File: config.mk
export PLATFORM = asap7
export DESIGN_NAME = ncl_addr_receiver
export DESIGN_NICKNAME = d
export VERILOG_FILES = /design/src/rtl/ncl_pkg.sv /design/src/rtl/ncl_sync_bank.sv /design/src/rtl/ncl_addr_receiver.sv
export SDC_FILE = /design/constraint.sdc
export NUM_CORES = 1
export LEC_CHECK = 0
export ABC_AREA = 0
export CORE_MARGIN = 1.2
export CORE_UTILIZATION = 40
export CORNER = WC
export CTS_CLUSTER_SIZE = 20
export DETAILED_ROUTE_END_ITERATION = 12
export DONT_BUFFER_PORTS = 1
export PLACE_DENSITY = 0.62
export SETUP_SLACK_MARGIN = 20.0
export SKIP_CTS_REPAIR_TIMING = 1
export SLEW_MARGIN = 20
export SYNTH_ARGS = -nofsm -noshare
export SYNTH_HDL_FRONTEND = slang
export SYNTH_SLANG_ARGS = --single-unit
File: constraint.sdc
# times in ps, capacitances in fF
create_clock -name clk -period 420 [get_ports clk]
set_input_delay 63 -clock clk [delete_from_list [all_inputs] [get_ports clk]]
set_output_delay 63 -clock clk [all_outputs]
set_load 2 [all_outputs]
File: src/rtl/ncl_pkg.sv
// Shared definitions for the clocked NCL address receiver: rail codes, FSM states
// and helpers that classify and decode a 4-pair dual-rail word.
package ncl_pkg;

    localparam logic [1:0] NCL_NULL  = 2'b00;
    localparam logic [1:0] NCL_TRUE  = 2'b10;
    localparam logic [1:0] NCL_FALSE = 2'b01;
    localparam logic [1:0] NCL_ILL   = 2'b11;

    typedef enum logic [1:0] {
        IDLE    = 2'd0,
        PRESENT = 2'd1,
        RTN     = 2'd2
    } state_t;

    function automatic logic is_complete(input logic [7:0] word);
        logic ok;
        ok = 1'b1;
        for (int i = 0; i < 4; i++) begin
            if (word[2*i +: 2] != NCL_TRUE && word[2*i +: 2] != NCL_FALSE) ok = 1'b0;
        end
        return ok;
    endfunction

    function automatic logic is_null(input logic [7:0] word);
        return word == 8'h00;
    endfunction

    function automatic logic has_illegal(input logic [7:0] word);
        logic ill;
        ill = 1'b0;
        for (int i = 0; i < 4; i++) begin
            if (word[2*i +: 2] == NCL_ILL) ill = 1'b1;
        end
        return ill;
    endfunction

    // The true rail of each pair carries the binary bit.
    function automatic logic [3:0] decode(input logic [7:0] word);
        logic [3:0] bin;
        for (int i = 0; i < 4; i++) bin[i] = word[2*i+1];
        return bin;
    endfunction

endpackage

File: src/rtl/ncl_sync_bank.sv
// Multi-stage flop synchroniser for the 8 asynchronous address rails,
// cleared synchronously by an active-low reset.
module ncl_sync_bank #(
    parameter int SYNC_STAGES = 2
) (
    input  logic       clk,
    input  logic       rst_n,
    input  logic [7:0] d,
    output logic [7:0] q
);

    logic [SYNC_STAGES-1:0][7:0] sync_q;
    logic [SYNC_STAGES-1:0][7:0] sync_d;

    always_comb begin
        sync_d    = sync_q;
        sync_d[0] = d;
        for (int i = 1; i < SYNC_STAGES; i++) sync_d[i] = sync_q[i-1];
    end

    always_ff @(posedge clk) begin
        if (!rst_n) sync_q <= '0;
        else        sync_q <= sync_d;
    end

    assign q = sync_q[SYNC_STAGES-1];

endmodule

File: src/rtl/ncl_addr_receiver.sv
// Clocked receiver for a 4-phase dual-rail NCL address: synchronises the rails,
// waits for a settled DATA/NULL wavefront and presents the address with valid/ready.
module ncl_addr_receiver
    import ncl_pkg::*;
#(
    parameter int SYNC_STAGES = 2,
    parameter int SETTLE      = 2
) (
    input  logic       clk,
    input  logic       rst_n,
    input  logic [7:0] addr_in,
    output logic       ack_out,
    output logic [3:0] addr_o,
    output logic       addr_valid,
    input  logic       addr_ready,
    output logic       err_illegal,
    output logic       err_proto
);

    localparam int              CNT_W    = $clog2(SETTLE + 1);
    localparam logic [CNT_W-1:0] SETTLE_C = CNT_W'(SETTLE);

    logic [7:0]       word;
    state_t           state_q, state_d;
    logic [7:0]       prev_q, prev_d;
    logic [7:0]       cap_q, cap_d;
    logic [CNT_W-1:0] cnt_q, cnt_d;
    logic [3:0]       addr_q, addr_d;
    logic             valid_q, valid_d;
    logic             ack_q, ack_d;
    logic             err_ill_q, err_ill_d;
    logic             err_proto_q, err_proto_d;
    logic             on_target;
    logic             settled;

    ncl_sync_bank #(.SYNC_STAGES(SYNC_STAGES)) u_sync (
        .clk   (clk),
        .rst_n (rst_n),
        .d     (addr_in),
        .q     (word)
    );

    always_comb begin
        state_d     = state_q;
        prev_d      = word;
        cap_d       = cap_q;
        addr_d      = addr_q;
        valid_d     = valid_q;
        ack_d       = ack_q;
        err_ill_d   = err_ill_q | has_illegal(word);
        err_proto_d = err_proto_q;

        // The wavefront being waited for depends on which half of the handshake we are in.
        on_target = (state_q == RTN) ? is_null(word) : is_complete(word);
        if (on_target && word == prev_q)
            cnt_d = (cnt_q == SETTLE_C) ? cnt_q : cnt_q + CNT_W'(1);
        else
            cnt_d = '0;
        settled = (cnt_d == SETTLE_C);

        case (state_q)
            IDLE: begin
                if (settled) begin
                    addr_d  = decode(word);
                    cap_d   = word;
                    valid_d = 1'b1;
                    state_d = PRESENT;
                end
            end
            PRESENT: begin
                if (word != cap_q) err_proto_d = 1'b1;
                if (addr_ready) begin
                    valid_d = 1'b0;
                    ack_d   = 1'b1;
                    state_d = RTN;
                end
            end
            RTN: begin
                if (settled) begin
                    ack_d   = 1'b0;
                    state_d = IDLE;
                end
            end
            default: begin
                valid_d = 1'b0;
                ack_d   = 1'b0;
                state_d = IDLE;
            end
        endcase
    end

    always_ff @(posedge clk) begin
        if (!rst_n) begin
            state_q     <= IDLE;
            prev_q      <= '0;
            cap_q       <= '0;
            cnt_q       <= '0;
            addr_q      <= '0;
            valid_q     <= 1'b0;
            ack_q       <= 1'b0;
            err_ill_q   <= 1'b0;
            err_proto_q <= 1'b0;
        end else begin
            state_q     <= state_d;
            prev_q      <= prev_d;
            cap_q       <= cap_d;
            cnt_q       <= cnt_d;
            addr_q      <= addr_d;
            valid_q     <= valid_d;
            ack_q       <= ack_d;
            err_ill_q   <= err_ill_d;
            err_proto_q <= err_proto_d;
        end
    end

    assign ack_out     = ack_q;
    assign addr_o      = addr_q;
    assign addr_valid  = valid_q;
    assign err_illegal = err_ill_q;
    assign err_proto   = err_proto_q;

endmodule
==> key figures, run 1 <==
GRT
  – Largest net degree at the start of global routing: 27
  – First-pass GRT wire length: 567 µm
  – Gr ovfl total: 0
  – GRT Resource Usage Total: 4.577%
  – Vias in the first global route: 1279

Critical path
  – Most used cell, CP: BUFx3
  – Crit Path Class: reg -> reg
  – Critical Path, Cell by Cell: BUFx3 > XNOR2x2 > AND4x2 > NAND3x1 > BUFx3 > AOI21x1 > INVx1 > AO33x2
  – CP max FO: 4
  – Critical Path RT: ~500 ps
  – CP peak stage delay: ~100 ps
  – Slowest cell on crit path: DFFHQNx1
  – Arr. time, crit path: between 400 and 500 ps
  – Setup crit end kind: flip-flop
  – Startpoint types: flip-flop

Pwr
  – Pint: 0.1164 mW
  – Clock power share: between 30% and 40%
  – Pwr dens: slightly above 5000 mW/mm²
  – Design Power: 0.1534 mW
  – Power share of the sequential group: 59.6%
  – Combinational Power Share: 10.0%
  – Max VDD drop: about 1.3 mV
  – Switching power: about 0.037 mW
  – Static leakage: approximately 380 nW
  – Switch share: about a quarter

Finish
  – Seq. cell area: between 10 and 15 µm²
  – Area Overhead vs Synth: 24.38%
  – Diode count: 0
  – Share of layout cells above drive strength 1: about half
  – Final nets: 217
  – Fillers: 263
  – Multi-input logic area: ~11 µm²
  – Final non-filler cell total: about 260

Run status
  – Status: finished, violations left
  – Failing checks: negative hold slack

Logic synthesis
  – Share of the yosys chip area belonging to registers: between 40% and 50%
  – Post-synthesis average cell area: approximately 0.15 µm²
  – Yosys top cell area share: between 40 and 50%
  – Top_reg_cell synth: DFFHQNx1
  – Async set-reset flop share out of synthesis: 0%
  – Most instantiated library cell after synthesis: DFFHQNx1
  – Area leader, netlist: DFFHQNx1
  – Yosys reg bits: 40
  – Synth area leaders: DFFHQNx1 49%, XOR2x2 6.0%, NOR2x1 5.9%
  – Yosys warns: 1
  – Mapped Nets: around 170
  – Synth unique cells: 29
  – Commonest cells in the netlist: 40 x DFFHQNx1, 17 x INVx1, 16 x NOR2x1, 13 x AND2x2, 11 x AND3x1
  – Post-Synthesis Cell Area: roughly 24 µm²
  – Cell count after synthesis: between 150 and 200

STA
  – Tcrit/Tclk final: between 90% and 100%
  – RSZ-0062 raised after global routing: yes
  – Actual slew at the worst max-slew pin: 167.6 ps
  – Final hold violations: 6
  – Max-Slew Margin vs Limit: between 40% and 50%
  – Final Skew: 9.264 ps
  – Hold slack final: -25.00 ps
  – Final setup viols: 0
  – Final WS setup: between 0.5 and 0.6 ps
  – F_max: roughly 2.4 GHz
  – Fin. max-slew vios: 0
  – Crit path time final: ~420 ps

Clocking
  – Clk slew on worst S/H paths: 57 ps
  – CTS tree: built
  – Worst skew pair latency: 82 ps
  – Max Root-Sink Buffers: 2
  – Clock Sinks: 40
  – H-tree Lvls: 2
  – Root buf cell: BUFx2
  – TritonCTS Buffers: 5

Routing
  – Via count: 1486
  – DRC: 0
  – Starting DRT DRC Count: 27
  – Drt pass-1 iters: 2
  – DR vias/cell: ~5.7
  – Detailed Route WL: around 420 µm
  – WL per Instance: 1.605 µm
  – Post-DRT Antenna Nets: 0

Placement
  – Dpl hpwl: 269.5 µm
  – Routability congestion estimate: between 0.5 and 0.6
  – Port Buffers: 0
  – DP Cell Count: about 220
  – Setup WS pre-CTS: -0.2524 ps

Die
  – Die ar.: around 100 µm²
  – Boundary pin count: 19
  – Core footprint: around 58 µm²
  – Cell Rows: 28
  – Starting Density: approximately 41%
  – Die width: approximately 10 µm
  – Die height: slightly above 10 µm

Min path
  – Min-delay worst type: in -> reg

Run
  – Max_cap viols: 0
==> layout make-up <==
class / count / share of cell area, %
Sequential cell: 40 / 39.29
Inverter: 18 / 2.701
Multi-Input combinational cell: 96 / 37.52
Timing Repair Buffer: 45 / 12.72
Clock buffer: 7 / 2.014
Clock inverter: 1 / 0.2456
Tap cell: 56 / 5.501
==> per-stage QoR <==
stage | util [%] | TNS, ps | instance area (µm²)
after detailed placement | 44.49 | -0.2524 | 25.79
final | 51.21 | 0 | 29.68
after global placement | 44.49 | 0 | 25.79
after CTS | 45.65 | -55.17 | 26.46
after global routing | 51.21 | -80.27 | 29.68
after floorplan | - | 0 | 23.87
==> layer usage <==
metal  global-route usage, %  up-vias  wire [µm]
M5                     2.012        0         14
M4                     2.258       16         29
M2                     9.104      799        166
M3                     8.998       55        212
M6                         0        0          0
M7                         0        -          0
M1                         -      616          -
==> logic make-up after synthesis <==
group / synth area share [%]
AND/OR/NAND/NOR: 22.72
flip-flops: 48.87
buffers and inverters: 6.720
AO/OA/AOI/OAI: 10.26
XOR/XNOR: 11.42
==> critical path: cells and delay by family (launching register included) <==
family | cells | cell delay (ps)
AO/OA/AOI/OAI | 2 | 86
XOR/XNOR | 1 | 43
AND/OR/NAND/NOR | 2 | 88
flip-flops | 1 | 100
buffers and inverters | 3 | 98
==> worst paths after layout <==
| path | start | endpoint | slack, ps | depth (start not counted) |
|---|---|---|---|---|
| setup reg to reg | u_sync.q[2] | state_q[1] | 0.6 | 8 |
| hold / removal | rst_n | err_proto | -25 | 1 |
| setup / recovery | u_sync.q[2] | state_q[1] | 0.6 | 8 |
| hold reg to reg | u_sync.sync_d[15] | u_sync.q[7] | 64 | 1 |
==> cells in the final DEF, fill, tap and decap left out, types with 2 or more instances in the layout <==
| cell | count |
|---|---|
| AND5x2 | 2 |
| AND3x1 | 11 |
| BUFx4f | 2 |
| NAND2x1 | 5 |
| OA22x2 | 2 |
| AO21x2 | 8 |
| XNOR2x2 | 8 |
| AND2x2 | 13 |
| AO21x1 | 2 |
| OA21x2 | 3 |
| INVx1 | 17 |
| BUFx2 | 36 |
| BUFx3 | 9 |
| AOI21x1 | 2 |
| NOR2x1 | 16 |
| AND4x2 | 2 |
| BUFx6f | 5 |
| DFFHQNx1 | 40 |
| AO211x2 | 2 |
| XOR2x2 | 9 |
| AND4x1 | 2 |
==> power groups by stage <==
stage                     Combinational (mW)  Clock (mW)  Sequential, mW
after global placement                0.0109           0          0.0953
after global routing                  0.0161      0.0498          0.0915
after CTS                             0.0111      0.0469          0.0916
after floorplan                      0.00954           0          0.0955
final                                 0.0154      0.0466          0.0913
after detailed placement              0.0110           0          0.0954
==> sequential cells by signal, indices dropped and copies added (netlist names) <==
| name | count |
|---|---|
| addr_valid | 1 |
| err_illegal | 1 |
| cnt_q | 2 |
| u_sync.sync_d | 8 |
| state_q | 2 |
| u_sync.q | 8 |
| prev_q | 8 |
| err_proto | 1 |
| cap_q | 8 |
| ack_out | 1 |
Power figures use the tool's default switching activity.
==> run 2: changes to the inputs <==
--- a/config.mk
+++ b/config.mk
@@ -12,7 +12,7 @@
 export CTS_CLUSTER_SIZE = 20
 export DETAILED_ROUTE_END_ITERATION = 12
 export DONT_BUFFER_PORTS = 1
-export PLACE_DENSITY = 0.62
+export PLACE_DENSITY = 0.7
 export SETUP_SLACK_MARGIN = 20.0
 export SKIP_CTS_REPAIR_TIMING = 1
 export SLEW_MARGIN = 20
==> key figures, run 2 (same netlist as run 1, synthesis figures left out) <==
Run status
  – Status: finished, violations left
  – Failing checks: negative setup slack

Pwr
  – Combinational Power Share: 10.4% (+0.4 points)
  – Power share of the sequential group: 62.5% (+2.9 points)
  – Max VDD drop: 1.149 mV (-14%)
  – Clock power share: 27.1% (-3.3 points)
  – Switching power: 0.03600 mW (-1.6%)
  – Switch share: 24.57% (+0.71 points)
  – Static leakage: 351.9 nW (-6.8%)
  – Design Power: 0.1465 mW (-4.5%)
  – Pwr dens: 5111 mW/mm² (-1.1%)
  – Pint: 0.1102 mW (-5.4%)

STA
  – Tcrit/Tclk final: 103.7% (+3.8 points)
  – Actual slew at the worst max-slew pin: 100.9 ps (-66.62 ps)
  – Final hold violations: 0 (-6)
  – Max-Slew Margin vs Limit: 68.46% (+21 points)
  – RSZ-0062 raised after global routing: yes
  – Final setup viols: 9 (+9)
  – Final Skew: 7.384 ps (-1.880 ps)
  – Fin. max-slew vios: 0 (unchanged)
  – Crit path time final: 435.4 ps (+15.97 ps)
  – Final WS setup: -15.41 ps (-15.97 ps)
  – F_max: 2.297 GHz (-3.7%)
  – Hold slack final: 4.617 ps (+29.62 ps)

Die
  – Die ar.: 102.5 µm² (unchanged)
  – Cell Rows: 28 (unchanged)
  – Core footprint: 57.97 µm² (unchanged)
  – Boundary pin count: 19 (unchanged)
  – Die width: 10.12 µm (unchanged)
  – Starting Density: 41.17% (unchanged)
  – Die height: 10.12 µm (unchanged)

Min path
  – Hold path cells: 2 (+1)
  – Hold EP: cap_q[4]
  – Min-delay worst type: in -> reg
  – Hold_sp: rst_n

Critical path
  – Critical Path, Cell by Cell: OA22x2 > NAND2x1 > OR5x2 > NAND2x2 > AND5x1 > AO21x2
  – Arr. time, crit path: 497 ps (about the same)
  – RR Startpoint: u_sync.q[6]
  – Setup crit end kind: flip-flop
  – Worst Path Buf+Inv: 0 (-3)
  – Critical R2R Capture: cap_q[7]
  – Crit Path Class: reg -> reg
  – CP peak stage delay: 111 ps (+11 ps)
  – CP delay by family, top: simple AND/OR/NAND/NOR gates
  – Critical Path RT: 481 ps (-17 ps)
  – CP max FO: 5 (+1)
  – Worst reg-to-reg path cell count: 6 (-2)
  – R2R Setup Slk: -15 ps (-16 ps)
  – Startpoint types: flip-flop
  – Slowest cell on crit path: DFFHQNx1

Run
  – Max_cap viols: 0 (unchanged)

GRT
  – Largest net degree at the start of global routing: 27 (unchanged)
  – Vias in the first global route: 1304 (+2.0%)
  – First-pass GRT wire length: 604 µm (+6.5%)
  – Gr ovfl total: 0 (unchanged)
  – GRT Resource Usage Total: 4.833% (+0.26 points)

Clocking
  – H-tree Lvls: 2 (unchanged)
  – CTS tree: built
  – Worst skew pair latency: 80 ps (-2 ps)
  – Max Root-Sink Buffers: 2 (unchanged)
  – Clock Sinks: 40 (unchanged)
  – TritonCTS Buffers: 5 (unchanged)
  – Clk slew on worst S/H paths: 55 ps (-2 ps)
  – Root buf cell: BUFx2

Finish
  – Commonest non-fill, non-tap cells in the layout: 44 x BUFx2, 40 x DFFHQNx1, 17 x INVx1
  – Commonest non-fill, non-tap cell in the layout: BUFx2
  – Diode count: 0 (unchanged)
  – Share of layout cells above drive strength 1: 49.26% (-1.9 points)
  – Final nets: 214 (-1.4%)
  – Area Overhead vs Synth: 20.10%
  – Final non-filler cell total: 259 (-1.5%)

Routing
  – Highest routed layer: M5
  – Via count: 1466 (-1.3%)
  – DRC: 0 (unchanged)
  – DR WL M4: 42 µm (+45%)
  – M2 wire length: 162 µm (-2.4%)
  – DR WL M3: 206 µm (-2.8%)
  – Post-DRT Antenna Nets: 0 (unchanged)
  – Detailed Route WL: 423 µm (+0.24%)
  – Drt pass-1 iters: 2 (unchanged)
  – DR vias/cell: 5.660 (+0.18%)
  – WL per Instance: 1.633 µm (+1.8%)
  – Starting DRT DRC Count: 19 (-30%)

Placement
  – Dpl hpwl: 269.8 µm (+0.11%)
  – Port Buffers: 0 (unchanged)
  – DP Cell Count: 221 (unchanged)
  – Routability congestion estimate: 0.5148 (-4.6%)
-- run 2: how the worst max path moves through the flow --
stage                     start         end  slack (ps)  cells after the start
floorplan           u_sync.q[1]  state_q[0]           8                      6
global placement    u_sync.q[6]  state_q[0]          -7                      6
detailed placement  u_sync.q[6]  state_q[0]          -8                      6
CTS                 u_sync.q[6]  state_q[0]         -20                      6
global route        u_sync.q[6]    cap_q[3]         -25                      6
finish              u_sync.q[6]    cap_q[7]         -15                      6
-- run 2: stage by stage --
step	instance area (µm²)	TNS [ps]	setup slack, ps	util (%)
after floorplan	23.87	0	7.767	-
after global placement	25.72	-36.53	-7.186	44.37
after detailed placement	25.72	-39.12	-8.357	44.37
after CTS	26.23	-135.6	-19.64	45.25
after global routing	28.66	-217.2	-25.24	49.45
final	28.66	-105.6	-15.41	49.45
-- run 2: worst register-to-register path: stages (launching register included) --
cell and delay, ps:
DFFHQNx1 111, OA22x2 47, NAND2x1 16, OR5x2 97, NAND2x2 29, AND5x1 79, AO21x2 38
-- run 2: per-layer routing --
| metal | vias to the layer above | GRT usage [%] |
|---|---|---|
| M3 | 75 | 10.02 |
| M7 | - | 0 |
| M6 | 0 | 0 |
| M4 | 16 | 2.621 |
| M2 | 769 | 9.226 |
| M1 | 606 | - |
| M5 | 0 | 1.635 |
-- run 2: cell type report --
| cell class | count | area [µm²] |
|---|---|---|
| Multi-Input combinational cell | 95 | 10.72 |
| Fill cell | 285 | 29.31 |
| Clock inverter | 2 | 0.1458 |
| Tap cell | 56 | 1.633 |
| Sequential cell | 40 | 11.66 |
| Timing Repair Buffer | 43 | 3.339 |
| Clock buffer | 5 | 0.3645 |
| Inverter | 18 | 0.8019 |
-- run 2: power groups by stage --
stage / Combinational (mW) / Clock (mW) / Sequential, mW
final: 0.0153 / 0.0397 / 0.0915
after global routing: 0.0160 / 0.0429 / 0.0917
after CTS: 0.0107 / 0.0402 / 0.0917
after detailed placement: 0.0107 / 0 / 0.0954
after global placement: 0.0106 / 0 / 0.0953
after floorplan: 0.00954 / 0 / 0.0955
==> run 3: changes to the inputs <==
--- a/config.mk
+++ b/config.mk
@@ -13,8 +13,8 @@
 export DETAILED_ROUTE_END_ITERATION = 12
 export DONT_BUFFER_PORTS = 1
 export PLACE_DENSITY = 0.7
+export REMOVE_ABC_BUFFERS = 1
 export SETUP_SLACK_MARGIN = 20.0
-export SKIP_CTS_REPAIR_TIMING = 1
 export SLEW_MARGIN = 20
 export SYNTH_ARGS = -nofsm -noshare
 export SYNTH_HDL_FRONTEND = slang
==> constraint.sdc (replaced) <==
# times in ps, capacitances in fF
create_clock -name clk -period 420 [get_ports clk]
set_input_delay 42 -clock clk [delete_from_list [all_inputs] [get_ports clk]]
set_output_delay 42 -clock clk [all_outputs]
set_load 2 [all_outputs]
==> key figures, run 3 (same netlist as run 1, synthesis figures left out) <==
STA
  – Tcrit/Tclk final: 100.0% (-3.6 points)
  – F_max: 2.380 GHz (+3.6%)
  – Hold slack final: -41.99 ps (-46.61 ps)
  – Crit path time final: 420.2 ps (-15.23 ps)
  – Actual slew at the worst max-slew pin: 174.6 ps (+73.65 ps)
  – Max-Slew Margin vs Limit: 45.44% (-23 points)
  – Final setup viols: 1 (-8)
  – RSZ-0062 raised after global routing: yes
  – Final Skew: 7.904 ps (+0.5198 ps)
  – Final WS setup: -0.1834 ps (+15.23 ps)
  – Fin. max-slew vios: 0 (unchanged)
  – Final hold violations: 14 (+14)

Finish
  – Commonest non-fill, non-tap cell in the layout: BUFx2
  – Fillers: 269 (-5.6%)
  – Commonest non-fill, non-tap cells in the layout: 45 x BUFx2, 40 x DFFHQNx1, 17 x INVx1
  – Seq. cell area: 11.66 µm² (unchanged)
  – Share of layout cells above drive strength 1: 53.08% (+3.8 points)
  – Final nets: 221 (+3.3%)
  – Final non-filler cell total: 267 (+3.1%)
  – Multi-input logic area: 11.34 µm² (+5.8%)
  – Area Overhead vs Synth: 28.04%
  – Diode count: 0 (unchanged)

Die
  – Core footprint: 57.97 µm² (unchanged)
  – Cell Rows: 28 (unchanged)
  – Die height: 10.12 µm (unchanged)
  – Die width: 10.12 µm (unchanged)
  – Boundary pin count: 19 (unchanged)
  – Die ar.: 102.5 µm² (unchanged)
  – Starting Density: 41.17% (unchanged)

Routing
  – Via count: 1504 (+2.6%)
  – Drt pass-1 iters: 3 (+1)
  – Starting DRT DRC Count: 19 (unchanged)
  – DRC: 0 (unchanged)
  – Detailed Route WL: 418 µm (-1.2%)
  – DR vias/cell: 5.633 (-0.48%)
  – Post-DRT Antenna Nets: 0 (unchanged)
  – WL per Instance: 1.566 µm (-4.1%)

Pwr
  – Switching power: 0.03772 mW (+4.8%)
  – Power share of the sequential group: 48.6% (-14 points)
  – Pwr dens: 6152 mW/mm² (+20%)
  – Switch share: 20.06% (-4.5 points)
  – Combinational Power Share: 8.6% (-1.8 points)
  – Pint: 0.1499 mW (+36%)
  – Static leakage: 392.6 nW (+12%)
  – Max VDD drop: 1.866 mV (+62%)
  – Clock power share: 42.8% (+16 points)

Run status
  – Failing checks: negative hold slack, negative setup slack
  – Status: finished, violations left

GRT
  – GRT Resource Usage Total: 5.193% (+0.36 points)
  – Gr ovfl total: 0 (unchanged)
  – Largest net degree at the start of global routing: 27 (unchanged)
  – Vias in the first global route: 1468 (+13%)
  – First-pass GRT wire length: 667 µm (+10%)

Clocking
  – Worst skew pair latency: 80 ps (about the same)
  – Max Root-Sink Buffers: 2 (unchanged)
  – Clock Sinks: 40 (unchanged)
  – CTS tree: built
  – Hold_buf cts: 27
  – H-tree Lvls: 2 (unchanged)
  – TritonCTS Buffers: 5 (unchanged)
  – Clk slew on worst S/H paths: 60 ps (+5 ps)
  – Root buf cell: BUFx2

Placement
  – Dpl hpwl: 264.6 µm (-1.9%)
  – Routability congestion estimate: 0.4989 (-3.1%)
  – Port Buffers: 0 (unchanged)
  – DP Cell Count: 223 (+0.90%)

Min path
  – Min-delay worst type: in -> reg

Critical path
  – Arr. time, crit path: 480 ps (-16 ps)
  – CP peak stage delay: 108 ps (-4 ps)
  – Startpoint types: flip-flop
  – CP max FO: 5 (unchanged)
  – Crit Path Class: reg -> reg
  – Critical Path, Cell by Cell: BUFx3 > XNOR2x2 > AND4x2 > AND2x4 > AND5x2 > AO21x2
  – Slowest cell on crit path: DFFHQNx1
  – Worst Path Buf+Inv: 1 (+1)
  – CP delay by family, top: simple AND/OR/NAND/NOR gates
  – Critical Path RT: 480 ps (about the same)
  – Setup crit end kind: flip-flop

Run
  – Max_cap viols: 0 (unchanged)
run 3: changes by cell type in the layout (fill, tap and decap cells not counted), sizes merged:
cell / delta
AO211: +1
INV: -2
BUF: +9
run 3: area by class of cell:
class	instances	area share, %
inverter	18	2.624
clock buffer	8	4.437
timing repair buffer	49	12.31
sequential	40	38.17
multi-input combinational	96	37.12
tap	56	5.344
run 3: what timing repair did:
action,in CTS,in global routing
setup endpoints to repair,12,14
resized for setup,7,7
setup buffers,5,2
pin swaps,5,9
cloned,2,0
endpoints found under the hold margin,24,14
run 3: per-stage QoR:
step	area, µm²	util, %	worst slack, ps	total power [mW]	setup TNS (ps)
3_3_place_gp	25.81	44.52	-5.806	0.1059	-11.98
4_1_cts	30.11	51.94	1.401	0.1868	0
5_1_grt	30.56	52.72	-10.01	0.1918	-63.34
2_1_floorplan	23.07	-	-13.91	0.1040	-90.49
6_report	30.56	52.72	-0.1834	0.1880	-0.1834
3_5_place_dp	25.81	44.52	-8.006	0.1061	-34.51
run 3: power by group through the flow:
stage | Clock, mW | Combinational [mW] | Sequential (mW)
2_1_floorplan | 0 | 0.00854 | 0.0955
3_3_place_gp | 0 | 0.0108 | 0.0951
3_5_place_dp | 0 | 0.0110 | 0.0951
4_1_cts | 0.0803 | 0.0150 | 0.0914
5_1_grt | 0.0833 | 0.0169 | 0.0916
6_report | 0.0804 | 0.0162 | 0.0914
run 3: routing by layer:
layer / wire length [µm] / up-vias / global-route usage [%]
M1: - / 623 / -
M2: 157 / 824 / 10.05
M3: 223 / 50 / 11.78
M4: 33 / 7 / 2.379
M5: 4 / 0 / 0.6706
M6: 0 / 0 / 0
M7: 0 / - / 0
run 3: path summary, 6_finish.rpt:
kind / start / end / slack, ps / cells past startpoint
max: u_sync.q[2] / cap_q[5] / -0.2 / 6
min: rst_n / state_q[0] / -42 / 1
max reg2reg: u_sync.q[2] / cap_q[5] / -0.2 / 6
min reg2reg: u_sync.sync_d[14] / u_sync.q[6] / 67 / 1
